[config.mk]
export PLATFORM = ihp-sg13g2
export DESIGN_NAME = rv_decode
export DESIGN_NICKNAME = d
export VERILOG_FILES = /design/src/rtl/rv_pkg.sv /design/src/rtl/rv_regfile.sv /design/src/rtl/rv_decode.sv
export SDC_FILE = /design/constraint.sdc
export NUM_CORES = 2
export LEC_CHECK = 0
export BUFFER_PORTS_ARGS = -buffer_cell sg13g2_buf_4
export CAP_MARGIN = 20
export CORE_ASPECT_RATIO = 0.6
export CORE_MARGIN = 25
export CORE_UTILIZATION = 55
export CTS_CLUSTER_SIZE = 4
export DETAILED_ROUTE_END_ITERATION = 7
export PLACE_DENSITY_LB_ADDON = 0.12
export SYNTH_ARGS = -nofsm -noshare
export SYNTH_HDL_FRONTEND = slang
export SYNTH_SLANG_ARGS = --single-unit
[constraint.sdc]
create_clock -name clk -period 1 [get_ports clk]
set_input_delay 0.1 -clock clk [delete_from_list [all_inputs] [get_ports clk]]
set_output_delay 0.1 -clock clk [all_outputs]
set_load 0.05 [all_outputs]
[src/rtl/rv_pkg.sv]
// rtl/rv_pkg.sv - RV32I opcode constants, widths and IR field-slice helpers
package rv_pkg;

  localparam int XLEN  = 32;
  localparam int NREGS = 32;
  localparam int AW    = $clog2(NREGS);

  localparam logic [6:0] OP_LOAD   = 7'b0000011;
  localparam logic [6:0] OP_IMM    = 7'b0010011;
  localparam logic [6:0] OP_JALR   = 7'b1100111;
  localparam logic [6:0] OP_SYSTEM = 7'b1110011;
  localparam logic [6:0] OP_STORE  = 7'b0100011;
  localparam logic [6:0] OP_BRANCH = 7'b1100011;
  localparam logic [6:0] OP_LUI    = 7'b0110111;
  localparam logic [6:0] OP_AUIPC  = 7'b0010111;
  localparam logic [6:0] OP_JAL    = 7'b1101111;
  localparam logic [6:0] OP_REG    = 7'b0110011;

  function automatic logic [6:0] ir_opcode(input logic [31:0] ir);
    return ir[6:0];
  endfunction

  function automatic logic [AW-1:0] ir_rd(input logic [31:0] ir);
    return ir[11:7];
  endfunction

  function automatic logic [AW-1:0] ir_rs1(input logic [31:0] ir);
    return ir[19:15];
  endfunction

  function automatic logic [AW-1:0] ir_rs2(input logic [31:0] ir);
    return ir[24:20];
  endfunction

endpackage

[src/rtl/rv_regfile.sv]
// rtl/rv_regfile.sv - 32x32 register file, two async read ports, one sync write port
// x0 is never written and always reads as zero.
module rv_regfile
  import rv_pkg::*;
(
  input  logic            clk,
  input  logic            rst,
  input  logic [AW-1:0]   raddr1_i,
  input  logic [AW-1:0]   raddr2_i,
  output logic [XLEN-1:0] rdata1_o,
  output logic [XLEN-1:0] rdata2_o,
  input  logic            we_i,
  input  logic [AW-1:0]   waddr_i,
  input  logic [XLEN-1:0] wdata_i
);

  logic [XLEN-1:0] regs_q [NREGS];

  always_ff @(posedge clk or negedge rst) begin
    if (!rst) begin
      for (int i = 0; i < NREGS; i++) regs_q[i] <= '0;
    end else if (we_i && (waddr_i != '0)) begin
      regs_q[waddr_i] <= wdata_i;
    end
  end

  assign rdata1_o = (raddr1_i == '0) ? '0 : regs_q[raddr1_i];
  assign rdata2_o = (raddr2_i == '0) ? '0 : regs_q[raddr2_i];

endmodule

[src/rtl/rv_decode.sv]
// rtl/rv_decode.sv - RV32I ID stage: regfile read, immediate decode, ID/EX registers
// Optional write-through forwarding from MEM/WB when WB_BYPASS_EN is defined.
module rv_decode
  import rv_pkg::*;
(
  input  logic            clk,
  input  logic            rst,
  input  logic [31:0]     if_id_ir,
  input  logic [XLEN-1:0] if_id_pc,
  input  logic [31:0]     mem_wb_ir,
  input  logic [XLEN-1:0] mem_wb_out,
  output logic [31:0]     id_ex_ir,
  output logic [XLEN-1:0] id_ex_pc,
  output logic [XLEN-1:0] id_ex_rs1,
  output logic [XLEN-1:0] id_ex_rs2,
  output logic [XLEN-1:0] id_ex_imm
);

  logic [6:0]      wb_op;
  logic [AW-1:0]   wb_rd;
  logic            wb_we;
  logic [XLEN-1:0] rf_rs1, rf_rs2;
  logic [XLEN-1:0] rs1_d, rs2_d, imm_d;
  logic [31:0]     ir_q;
  logic [XLEN-1:0] pc_q, rs1_q, rs2_q, imm_q;

  assign wb_op = ir_opcode(mem_wb_ir);
  assign wb_rd = ir_rd(mem_wb_ir);
  // Stores and branches reuse [11:7] as immediate bits, not a destination.
  assign wb_we = (wb_rd != '0) && (wb_op != OP_STORE) && (wb_op != OP_BRANCH);

  rv_regfile u_regfile (
    .clk      (clk),
    .rst      (rst),
    .raddr1_i (ir_rs1(if_id_ir)),
    .raddr2_i (ir_rs2(if_id_ir)),
    .rdata1_o (rf_rs1),
    .rdata2_o (rf_rs2),
    .we_i     (wb_we),
    .waddr_i  (wb_rd),
    .wdata_i  (mem_wb_out)
  );

`ifdef WB_BYPASS_EN
  assign rs1_d = (wb_we && (wb_rd == ir_rs1(if_id_ir))) ? mem_wb_out : rf_rs1;
  assign rs2_d = (wb_we && (wb_rd == ir_rs2(if_id_ir))) ? mem_wb_out : rf_rs2;
`else
  assign rs1_d = rf_rs1;
  assign rs2_d = rf_rs2;
`endif

  // B and J immediates stay in halfword units, U unshifted; EX applies the shift.
  always_comb begin
    imm_d = '0;
    case (ir_opcode(if_id_ir))
      OP_LOAD, OP_IMM, OP_JALR, OP_SYSTEM:
        imm_d = {{20{if_id_ir[31]}}, if_id_ir[31:20]};
      OP_STORE:
        imm_d = {{20{if_id_ir[31]}}, if_id_ir[31:25], if_id_ir[11:7]};
      OP_BRANCH:
        imm_d = {{20{if_id_ir[31]}}, if_id_ir[31], if_id_ir[7], if_id_ir[30:25], if_id_ir[11:8]};
      OP_LUI, OP_AUIPC:
        imm_d = {{12{if_id_ir[31]}}, if_id_ir[31:12]};
      OP_JAL:
        imm_d = {{12{if_id_ir[31]}}, if_id_ir[31], if_id_ir[19:12], if_id_ir[20], if_id_ir[30:21]};
      default:
        imm_d = '0;
    endcase
  end

  always_ff @(posedge clk or negedge rst) begin
    if (!rst) begin
      ir_q  <= '0;
      pc_q  <= '0;
      rs1_q <= '0;
      rs2_q <= '0;
      imm_q <= '0;
    end else begin
      ir_q  <= if_id_ir;
      pc_q  <= if_id_pc;
      rs1_q <= rs1_d;
      rs2_q <= rs2_d;
      imm_q <= imm_d;
    end
  end

  assign id_ex_ir  = ir_q;
  assign id_ex_pc  = pc_q;
  assign id_ex_rs1 = rs1_q;
  assign id_ex_rs2 = rs2_q;
  assign id_ex_imm = imm_q;

endmodule

[ihp-sg13g2_excerpts/config.mk]
# Excerpt of ihp-sg13g2/config.mk
# The design's config.mk overrides what is set with ?=.
export DONT_USE_CELLS += \
sg13g2_lgcp_1 \
sg13g2_sighold \
sg13g2_slgcp_1 \
sg13g2_dfrbp_2
export MIN_ROUTING_LAYER    ?= Metal2
export MAX_ROUTING_LAYER    ?= Metal5
[ihp-sg13g2_excerpts/tech.lef]
# Excerpt of ihp-sg13g2/lef/sg13g2_tech.lef
LAYER Metal1
  TYPE ROUTING ;
  DIRECTION HORIZONTAL ;
  PITCH 0.42 ;
  WIDTH 0.16 ;
END Metal1
LAYER Metal2
  TYPE ROUTING ;
  DIRECTION VERTICAL ;
  PITCH 0.48 ;
  WIDTH 0.20 ;
END Metal2
LAYER Metal3
  TYPE ROUTING ;
  DIRECTION HORIZONTAL ;
  PITCH 0.42 ;
  WIDTH 0.20 ;
END Metal3
LAYER Metal4
  TYPE ROUTING ;
  DIRECTION VERTICAL ;
  PITCH 0.48 ;
  WIDTH 0.20 ;
END Metal4
LAYER Metal5
  TYPE ROUTING ;
  DIRECTION HORIZONTAL ;
  PITCH 0.42 ;
  WIDTH 0.20 ;
END Metal5
# Excerpt of ihp-sg13g2/lef/sg13g2_stdcell.lef
SITE CoreSite
  CLASS CORE ;
  SIZE 0.48 BY 3.78 ;
END CoreSite
[ihp-sg13g2_excerpts/setRC.tcl]
# Excerpt of ihp-sg13g2/setRC.tcl
# kohm/um and pF/um, for estimates until the routed wires are extracted.
set_layer_rc -layer Metal2 -resistance 2.53519E-03 -capacitance 1.69121E-04
set_layer_rc -layer Metal3 -resistance 1.54329E-03 -capacitance 1.82832E-04
set_layer_rc -layer Metal4 -resistance 6.31424E-04 -capacitance 1.66454E-04
set_layer_rc -layer Metal5 -resistance 6.84051E-04 -capacitance 8.57431E-05
set_wire_rc -signal -resistance 2.07259E-03 -capacitance 1.73072E-04
set_wire_rc -clock -resistance 2.48603E-03 -capacitance 1.44812E-04
[ihp-sg13g2_excerpts/cells.lib]
/* An excerpt, not the whole library; the values are those that the flow read. It holds, for a
   selection of cell families, the type with the most total area after synthesis. It also covers
   part of the worst setup path after layout. Delay tables are given for some arcs of that path. Of
   an arc's conditions, only those that set its delay on the path are kept. Further tables are
   examples, with their first few index points only. Other cells, attributes and tables are omitted.
   */
/* ihp-sg13g2/lib/sg13g2_stdcell_typ_1p20V_25C.lib */
library (sg13g2_stdcell_typ_1p20V_25C) {
  delay_model : table_lookup;
  capacitive_load_unit (1,pf);
  leakage_power_unit : "1pW";
  time_unit : "1ns";
  voltage_unit : "1V";
  nom_temperature : 25;
  nom_voltage : 1.2;
  operating_conditions (sg13g2_stdcell_typ_1p20V_25C) {
    process : 1;
    temperature : 25;
    voltage : 1.2;
  }
  lu_table_template (TIMING_DELAY_7x7ds1) {
    variable_1 : input_net_transition;
    variable_2 : total_output_net_capacitance;
  }
  power_lut_template (passive_POWER_7x1ds1) {
    variable_1 : input_transition_time;
  }
  cell (sg13g2_a22oi_1) {
    area : 10.8486;
    cell_leakage_power : 138.865;
    pin (Y) {
      direction : "output";
      function : "!((A1*A2)+(B1*B2))";
      timing () {
        related_pin : "A2";
        timing_sense : negative_unate;
        timing_type : combinational;
        when : "(A1 * B1)";
        cell_rise (TIMING_DELAY_7x7ds1) {
          index_1 ("0.0186, 0.0966, 0.174, 0.3294, 0.6408, 1.263, 2.5074");
          index_2 ("0.001, 0.0234, 0.039, 0.0648, 0.108, 0.18, 0.3");
          values ( \
            "0.0613914, 0.19217, 0.281642, 0.430346, 0.678371, 1.09188, 1.78201", \
            "0.0914372, 0.225951, 0.315976, 0.46448, 0.713476, 1.12657, 1.81727", \
            "0.110246, 0.254308, 0.345001, 0.493732, 0.742196, 1.15669, 1.84546", \
            "0.135567, 0.304329, 0.400462, 0.552075, 0.801306, 1.21529, 1.90483", \
            "0.166234, 0.383976, 0.495571, 0.660718, 0.918833, 1.33579, 2.02576", \
            "0.19977, 0.497113, 0.636707, 0.833165, 1.12242, 1.56313, 2.26241", \
            "0.24372, 0.647254, 0.836079, 1.09066, 1.4424, 1.95054, 2.70573" \
          );
        }
      }
    }
    pin (A1) {
      direction : "input";
      capacitance : 0.00310361;
    }
    pin (A2) {
      direction : "input";
      capacitance : 0.00309569;
    }
    pin (B1) {
      direction : "input";
      capacitance : 0.00303787;
    }
    pin (B2) {
      direction : "input";
      capacitance : 0.00301539;
    }
  }
  cell (sg13g2_buf_16) {
    area : 45.36;
    cell_leakage_power : 1385.39;
    pin (X) {
      direction : "output";
      function : "A";
    }
    pin (A) {
      direction : "input";
      capacitance : 0.0170499;
    }
  }
  cell (sg13g2_dfrbpq_1) {
    area : 48.9888;
    cell_leakage_power : 510.516;
    pin (Q) {
      direction : "output";
      function : "IQ";
    }
    pin (CLK) {
      direction : "input";
      capacitance : 0.00276968;
      internal_power () {
        rise_power (passive_POWER_7x1ds1) {
          index_1 ("0.0186, 0.0966, 0.174");
          values ( \
            "0.0110468, 0.0106605, 0.0106869" \
          );
        }
      }
    }
    pin (D) {
      direction : "input";
      capacitance : 0.00141962;
    }
    pin (RESET_B) {
      direction : "input";
      capacitance : 0.00508666;
    }
    ff (IQ,IQN) {
      clear : "RESET_B'";
      clocked_on : "CLK";
      next_state : "D";
    }
  }
  cell (sg13g2_mux2_1) {
    area : 18.144;
    cell_leakage_power : 246.339;
    pin (X) {
      direction : "output";
      function : "(!S*A0)+(S*A1)";
      timing () {
        related_pin : "A1";
        timing_sense : positive_unate;
        timing_type : combinational;
        cell_fall (TIMING_DELAY_7x7ds1) {
          index_1 ("0.0186, 0.0966, 0.174, 0.3294, 0.6408, 1.263, 2.5074");
          index_2 ("0.001, 0.0234, 0.039, 0.0648, 0.108, 0.18, 0.3");
          values ( \
            "0.0969935, 0.171768, 0.209285, 0.267736, 0.364094, 0.52397, 0.790293", \
            "0.128675, 0.204437, 0.242149, 0.300674, 0.397011, 0.557194, 0.823168", \
            "0.152699, 0.230586, 0.268573, 0.327502, 0.423945, 0.58401, 0.850178", \
            "0.188545, 0.271794, 0.310339, 0.370033, 0.467021, 0.627078, 0.893433", \
            "0.239042, 0.332715, 0.372456, 0.432614, 0.529993, 0.690466, 0.957403", \
            "0.306832, 0.41617, 0.459313, 0.521213, 0.618894, 0.779639, 1.04617", \
            "0.400154, 0.532625, 0.581955, 0.649399, 0.748703, 0.910653, 1.17651" \
          );
        }
      }
    }
    pin (A0) {
      direction : "input";
      capacitance : 0.00278055;
    }
    pin (A1) {
      direction : "input";
      capacitance : 0.00288461;
    }
    pin (S) {
      direction : "input";
      capacitance : 0.00505031;
    }
  }
  cell (sg13g2_nand2_1) {
    area : 7.2576;
    cell_leakage_power : 81.2456;
    pin (Y) {
      direction : "output";
      function : "!(A*B)";
    }
    pin (A) {
      direction : "input";
      capacitance : 0.00288593;
    }
    pin (B) {
      direction : "input";
      capacitance : 0.00297812;
    }
  }
  cell (sg13g2_nand3_1) {
    area : 9.072;
    pin (Y) {
      direction : "output";
      function : "!(A*B*C)";
      timing () {
        related_pin : "A";
        timing_sense : negative_unate;
        timing_type : combinational;
        cell_fall (TIMING_DELAY_7x7ds1) {
          index_1 ("0.0186, 0.0966, 0.174, 0.3294, 0.6408, 1.263, 2.5074");
          index_2 ("0.001, 0.0234, 0.039, 0.0648, 0.108, 0.18, 0.3");
          values ( \
            "0.0439296, 0.180243, 0.273306, 0.426913, 0.684112, 1.11264, 1.82685", \
            "0.0694206, 0.217081, 0.310674, 0.464647, 0.722055, 1.15111, 1.86538", \
            "0.0856332, 0.252329, 0.347774, 0.502035, 0.759518, 1.18809, 1.90242", \
            "0.108146, 0.311207, 0.416124, 0.575859, 0.834069, 1.2623, 1.97746", \
            "0.140848, 0.401689, 0.527262, 0.708536, 0.98259, 1.41476, 2.12781", \
            "0.187646, 0.531913, 0.692326, 0.915855, 1.23504, 1.70455, 2.43509", \
            "0.254861, 0.712685, 0.926169, 1.21319, 1.61689, 2.17871, 2.99382" \
          );
        }
      }
    }
    pin (A) {
      direction : "input";
      capacitance : 0.00287977;
    }
    pin (B) {
      direction : "input";
      capacitance : 0.00300949;
    }
    pin (C) {
      direction : "input";
      capacitance : 0.00297917;
    }
  }
}
# [After elaboration in Yosys (flattened, before gate mapping)]
# Index checks and enable logic that the tools add are counted.
# W data, S select, Z words.
[totals] ff_bits=1184 inputBits=130 out_inout_bits=160 elab_cells=76
[classes] n_lt_le_gt_ge=4 eq_ne=11 n_mux=12 n_bitwise=3 n_reduce_logical=9
[op_table] cell="$bwmux W1024" n=1
[op_table] cell="$bmux W32 S5" n=2
[op_table] cell="$mux W32" n=7
[op_table] cell="$demux W32 S5" n=1
[op_table] cell="$pmux W32 S5" n=1
[op_table] cell="$eq A7 B7 Y1 const B" n=4
[op_table] cell="$ge A6 B6 Y1 const B" n=3
[op_table] cell="$not A5 Y6" n=3
[op_table] cell="$eq A7 B5 Y1 const B" n=2
[op_table] cell="$eq A7 B6 Y1 const B" n=2
[op_table] cell="$logic_not A5 Y1" n=2
[op_table] cell="$eq A7 B2 Y1 const B" n=1
[op_table] cell="$ne A7 B6 Y1 const B" n=1
[op_table] cell="$ne A7 B7 Y1 const B" n=1
[op_table] cell="$lt A6 B1 Y1 const B" n=1
[op_table] cell="$reduce_bool A5 Y1" n=1
[op_table] cell="$logic_and A1 B1 Y1" n=4
[op_table] cell="$reduce_or A4 Y1" n=1
[op_table] cell="$reduce_or A2 Y1" n=1

# [Depth between registers and ports, before layout]
[depth] ltp_word=6 mapped_depth=9

# [Hierarchy]
# From an unflattened synthesis, not the netlist that was laid out.
[unflattened] hier_cells=3948 area_unflattened_um2=108665.3
[by_module_without_submodules] mod="rv_regfile" n_inst=1 cells_each=3678 area_per_inst_um2=100187.1 seq_area_each_um2=48596.9
[by_module_without_submodules] mod="rv_decode" n_inst=1 cells_each=270 area_per_inst_um2=8478.2 seq_area_each_um2=7250.3

# [Worst setup path after synthesis]
# No wires, ideal clock.
[synth_path] path_kind="input-to-reg" from="in if_id_ir[22]" to="reg rs2_q[5] (netlist: id_ex_rs2[5])" arrival_ns=0.985 slack_ns=-0.106 stages=6 path_cell_list="buf_4 > buf_8 > buf_4 > mux4_1 > mux4_1 > mux2_1"
[synth_via] elab_chain_cells=5
[synth_rtl] item="start, declared" line_no="rv_decode.sv:8" rtl="input logic [31:0] if_id_ir,"
[synth_rtl] item="$not A5 Y6 (implied by the code)" line_no="rv_regfile.sv:28" rtl="assign rdata2_o = (raddr2_i == '0) ? '0 : regs_q[raddr2_i];"
[synth_rtl] item="$bmux W32 S5" line_no="rv_regfile.sv:28"
[synth_rtl] item="$mux W32 (implied by the code) (2 in series)" line_no="rv_regfile.sv:28"
[synth_rtl] item="$mux W32 (*)" line_no="rv_regfile.sv:28"
[synth_rtl] item="named net rf_rs2[5]" line_no="rv_decode.sv:22" rtl="logic [XLEN-1:0] rf_rs1, rf_rs2;"
[synth_rtl] item="end signal, assigned" line_no="rv_decode.sv:82" rtl="rs2_q <= rs2_d;"
[synth_rtl] item="end, declared" line_no="rv_decode.sv:25" rtl="logic [XLEN-1:0] pc_q, rs1_q, rs2_q, imm_q;"
# The timed path passes the listed nets; every way through them passes the cells marked *. The select of a mux whose other input is x is not followed.
# A chain may end at the register's enable or synchronous reset.

# [Final worst setup path]
[layout_path] from="reg u_regfile.regs_q[259] (netlist name)" to="reg rs2_q[3] (netlist: id_ex_rs2[3])"
[layout_via] elab_chain_cells=4
[layout_rtl] item="start, declared" line_no="rv_regfile.sv:17" rtl="logic [XLEN-1:0] regs_q [NREGS];"
[layout_rtl] item="start signal, assigned by index" line_no="rv_regfile.sv:23" rtl="regs_q[waddr_i] <= wdata_i;"
[layout_rtl] item="$bmux W32 S5" line_no="rv_regfile.sv:28"
[layout_rtl] item="$mux W32 (implied by the code) (2 in series)" line_no="rv_regfile.sv:28"
[layout_rtl] item="$mux W32" line_no="rv_regfile.sv:28"
[layout_rtl] item="named net rf_rs2[3]" line_no="rv_decode.sv:22"
# The timed path passes the listed nets, and every way through them passes these cells. The select of a mux whose other input is x is not followed.

# [Cells and area after synthesis, for the excerpt's cell types]
[synth_cell_usage] cell_type="dfrbpq_1" n=1140 area_um2=55847.2
[synth_cell_usage] cell_type="mux2_1" n=1162 area_um2=21083.3
[synth_cell_usage] cell_type="buf_16" n=63 area_um2=2857.7
[synth_cell_usage] cell_type="a22oi_1" n=151 area_um2=1638.1
[synth_cell_usage] cell_type="nand2_1" n=141 area_um2=1023.3
[synth_cell_usage] cell_type="nand3_1" n=24 area_um2=217.7
[synth_cell_usage] cell_type="other types (32)" n=1224 area_um2=26751.5
[synth_cell_usage] cell_type="all cells" n=3905 area_um2=109418.9

# [Slew, load and delay along the final worst setup path]
# Loads are pin plus wire capacitance. Wire resistance can move a delay away from a plain table lookup.
[layout_path_start] path_kind="reg-to-reg" launch_clk_at_ns=0.4306
[layout_arcs] cell_type="dfrbpq_2" pins="CLK -> Q" edge_in_out="rise -> fall" wire_delay_in_ns=0.0000 input_transition_ns=0.0214 load_pF=0.0157 cell_delay_ns=0.1881 t_out_ns=0.6187
[layout_arcs] cell_type="mux4_1" pins="A3 -> X" edge_in_out="fall -> fall" wire_delay_in_ns=0.0003 input_transition_ns=0.0370 load_pF=0.0134 cell_delay_ns=0.2234 t_out_ns=0.8424
[layout_arcs] cell_type="mux2_1" pins="A1 -> X" edge_in_out="fall -> fall" wire_delay_in_ns=0.0002 input_transition_ns=0.0698 load_pF=0.0078 cell_delay_ns=0.1407 t_out_ns=0.9833
[layout_arcs] cell_type="a22oi_1" pins="A2 -> Y" edge_in_out="fall -> rise" wire_delay_in_ns=0.0001 input_transition_ns=0.0480 load_pF=0.0047 cell_delay_ns=0.0947 t_out_ns=1.0782
[layout_arcs] cell_type="nand3_1" pins="A -> Y" edge_in_out="rise -> fall" wire_delay_in_ns=0.0000 input_transition_ns=0.0858 load_pF=0.0252 cell_delay_ns=0.2221 t_out_ns=1.3003
[layout_arcs] cell_type="buf_4" pins="A -> X" edge_in_out="fall -> fall" wire_delay_in_ns=0.0010 input_transition_ns=0.2242 load_pF=0.0291 cell_delay_ns=0.1564 t_out_ns=1.4576
[layout_path_end] arrival_ns=1.4588 t_required_ns=1.3124 slack_ns=-0.1464

==> qor.txt <==
outcome = finished, violations left
failing checks = fanout limit, setup timing
Sequential Power Share = 44.2%
Fin. Hold Viols = 0
largest cells by area after synthesis = dfrbpq_1, mux2_1, mux4_1
count leader, synth = mux2_1
n_taps = 0
Num CTS Buffers = 366
setup repair after global routing missed its margin = true
final core occ = 72.6%
CTS Buffer Depth = 4
row count = 91
Worst Path Arrival = 1.46 ns
Die X-Extent = 626 um
# DRC = 0
placed cell area = 123000 sq um
post-synthesis sequential area ratio = 51.0%
Mapped Area = 109000 sq um
Total Power = 182 mW
initial drt markers = 2848
Net Switching = 35.7 mW
commonest cells in the netlist = mux2_1, dfrbpq_1, mux4_1, buf_1, a22oi_1
WS Path Type = flop to flop
Required @ worst endpoint = 1.31 ns
combinational power share = 12.4%
Startpoint Class = flop
Worst path max stage delay = 0.22 ns
initial antenna violation count = 13
initial core utilization = 55.3%
Root Buffer = buf_16
pins over their fanout limit = 1
clk_skew = 0.0154 ns
Syn Nets = 4035
Worst-path clk slew = 0.02 ns
I/O pins = 290
WL per Instance = 55.0 um
Clock Power Share = 43.4%
clock tree sinks = 1140
predominant post-synthesis flop cell = dfrbpq_1
Critical Path Source = u_regfile.regs_q[259]
Overflow after GRT = 0
post-synth top area cell = dfrbpq_1
I/O Buffers = 268
fin nets = 5472
post-synth top area share = 51.0%
CTS H-tree lvls = 6
area occupied by registers = 56000 sq um
Clk Latency, worst-skew pair = 0.45 ns
Synth cell types = 38
dpl ws = -0.649 ns
vias in the first global route = 44397
Fill cells = 7058
final worst slack = -0.146 ns
crit-path leading delay family = multiplexers
Worst-Margin Slew = 0.352 ns
global-route wire length before repair = 414 mm
Worst Hold Class = primary input to flop
Slowest cell on crit path = mux4_1
hpwl dp = 219 mm
pwr dens = 1270 nW/um^2
maximum VDD drop = 43100 uV
crit-path cells = mux4_1 -> mux2_1 -> a22oi_1 -> nand3_1 -> buf_4
Core ar. = 198000 sq um
Leakage = 5150 nW
Seq cells post-synth = 1140
crit path time final = 1.15 ns
Slew HR = 86.0%
Crit Path Max Fanout = 2
detailed-router iteration count before antenna repair = 5
synth warn = 1
Max Clock Freq = 0.872 GHz
fin. max-slew vios = 0
area of the multi-input gates = 44900 sq um
Routed Antenna Nets = 0
Setup crit end kind = flop
setup TNS = -0.488 ns
internal power = 146 mW
endpoints failing setup = 24
die area = 248000 sq um
crit share post-route = 115%
Worst R2R Start = u_regfile.regs_q[259]
Post-Syn Instances = 3905
largest net degree at the start of global routing = 17
Mean Syn Cell Area = 28.0 sq um
sw frac = 19.6%
Placer Congestion = 0.524
share of cells above drive strength 1 = 27.8%
drt total wl = 295 mm
hold path startpoint = if_id_ir[20]
design area = 144000 sq um
mean number of vias per cell = 7.77
crit path buf inv count = 1
GRT Total Usage = 15.0%
CTS tree = done
Area Overhead vs Synth = 31.3%
max_cap viols = 0
routed vias = 41784
Die H = 396 um
[cells by family after synthesis]
| family | after synthesis | share of synthesized area [%] |
|---|---|---|
| multiplexers | 1625 | 35.4 |
| buffers and inverters | 510 | 7.98 |
| AND/OR/NAND/NOR | 324 | 2.59 |
| AO/OA/AOI/OAI | 305 | 2.98 |
| flip-flops | 1140 | 51.0 |
| XOR/XNOR | 1 | 0.0133 |
[per-layer routing]
layer | routed length, um | share of wire, % | GRT usage (%)
Metal2 | 140000 | 47 | 33.3
Metal3 | 144000 | 49 | 26.6
Metal4 | 10800 | 3.7 | 0.744
Metal5 | 553 | 0.19 | 0.103
[placed cells by master, fill, tap and decap left out, types with 3 or more instances in the layout]
cell,n
mux2_1,1156
dfrbpq_1,1066
buf_16,511
buf_1,505
mux4_1,463
buf_4,337
buf_8,326
buf_2,192
a22oi_1,151
nand2_1,141
dlygate4sd3_1,94
o21ai_1,79
dfrbpq_2,74
a221oi_1,40
nand2b_1,38
a21oi_1,31
nor2b_1,25
nand3_1,24
nor2_2,17
inv_1,13
nor2_1,12
nand4_1,11
and2_1,9
nor2b_2,8
or2_1,8
nand2_2,8
mux2_2,6
nor3_2,6
nor3_1,4
nor4_1,3
nor4_2,3
[through the flow]
step,hold WS (ns),instances
finish,0.124,5376
global route,0.00314,5376
CTS,0.00117,5363
detailed placement,0.192,4859
global placement,0.192,4847
floorplan,0.132,3905
[layout make-up]
class / instances / share of cell area, %
inverter: 15 / 0.0619
multi-input combinational: 2255 / 31.3
clock buffer: 401 / 12.7
sequential: 1140 / 39.0
timing repair buffer: 1564 / 17.1
antenna: 1 / 0.00379
[flip-flops by register name, summed over array words and instances, names as in the netlist]
register / flops
id_ex_imm: 20
id_ex_ir: 32
id_ex_pc: 32
id_ex_rs1: 32
id_ex_rs2: 32
u_regfile.regs_q: 992
[worst reg2reg max path, stage delays in order, from the launching register on]
cell,delay [ns]
dfrbpq_2,0.19
mux4_1,0.22
mux2_1,0.14
a22oi_1,0.09
nand3_1,0.22
buf_4,0.16
[timing repair]
action	4_1_cts	5_1_grt
gates resized for setup	112	58
cloned	0	0
setup endpoints to repair	64	67
hold buffers	94	0
pin swaps	11	19
hold endpoints to repair	759	0
setup buffers	11	14
[power by group through the flow]
| stage | Clock (mW) | Sequential [mW] | Combinational [mW] |
|---|---|---|---|
| finish | 79.0 | 80.5 | 22.5 |
| global route | 80.9 | 81.2 | 23.7 |
| CTS | 78.6 | 80.2 | 22.2 |
| detailed placement | 0 | 80.3 | 21.3 |
| global placement | 0 | 79.8 | 20.8 |
| floorplan | 0 | 79.0 | 13.8 |
[worst paths after layout]
check                                        end  slack [ns]  depth (start not counted)
max reg2reg                         id_ex_rs2[3]       -0.15                          5
min                                 id_ex_ir[20]        0.12                          3
max                                 id_ex_rs2[3]       -0.15                          5
max in group asynchronous  u_regfile.regs_q[932]        0.17                          7
min reg2reg                u_regfile.regs_q[931]        0.33                          1
min in group asynchronous  u_regfile.regs_q[830]        0.13                          3
No activity file was read; power rests on OpenSTA's default activity.
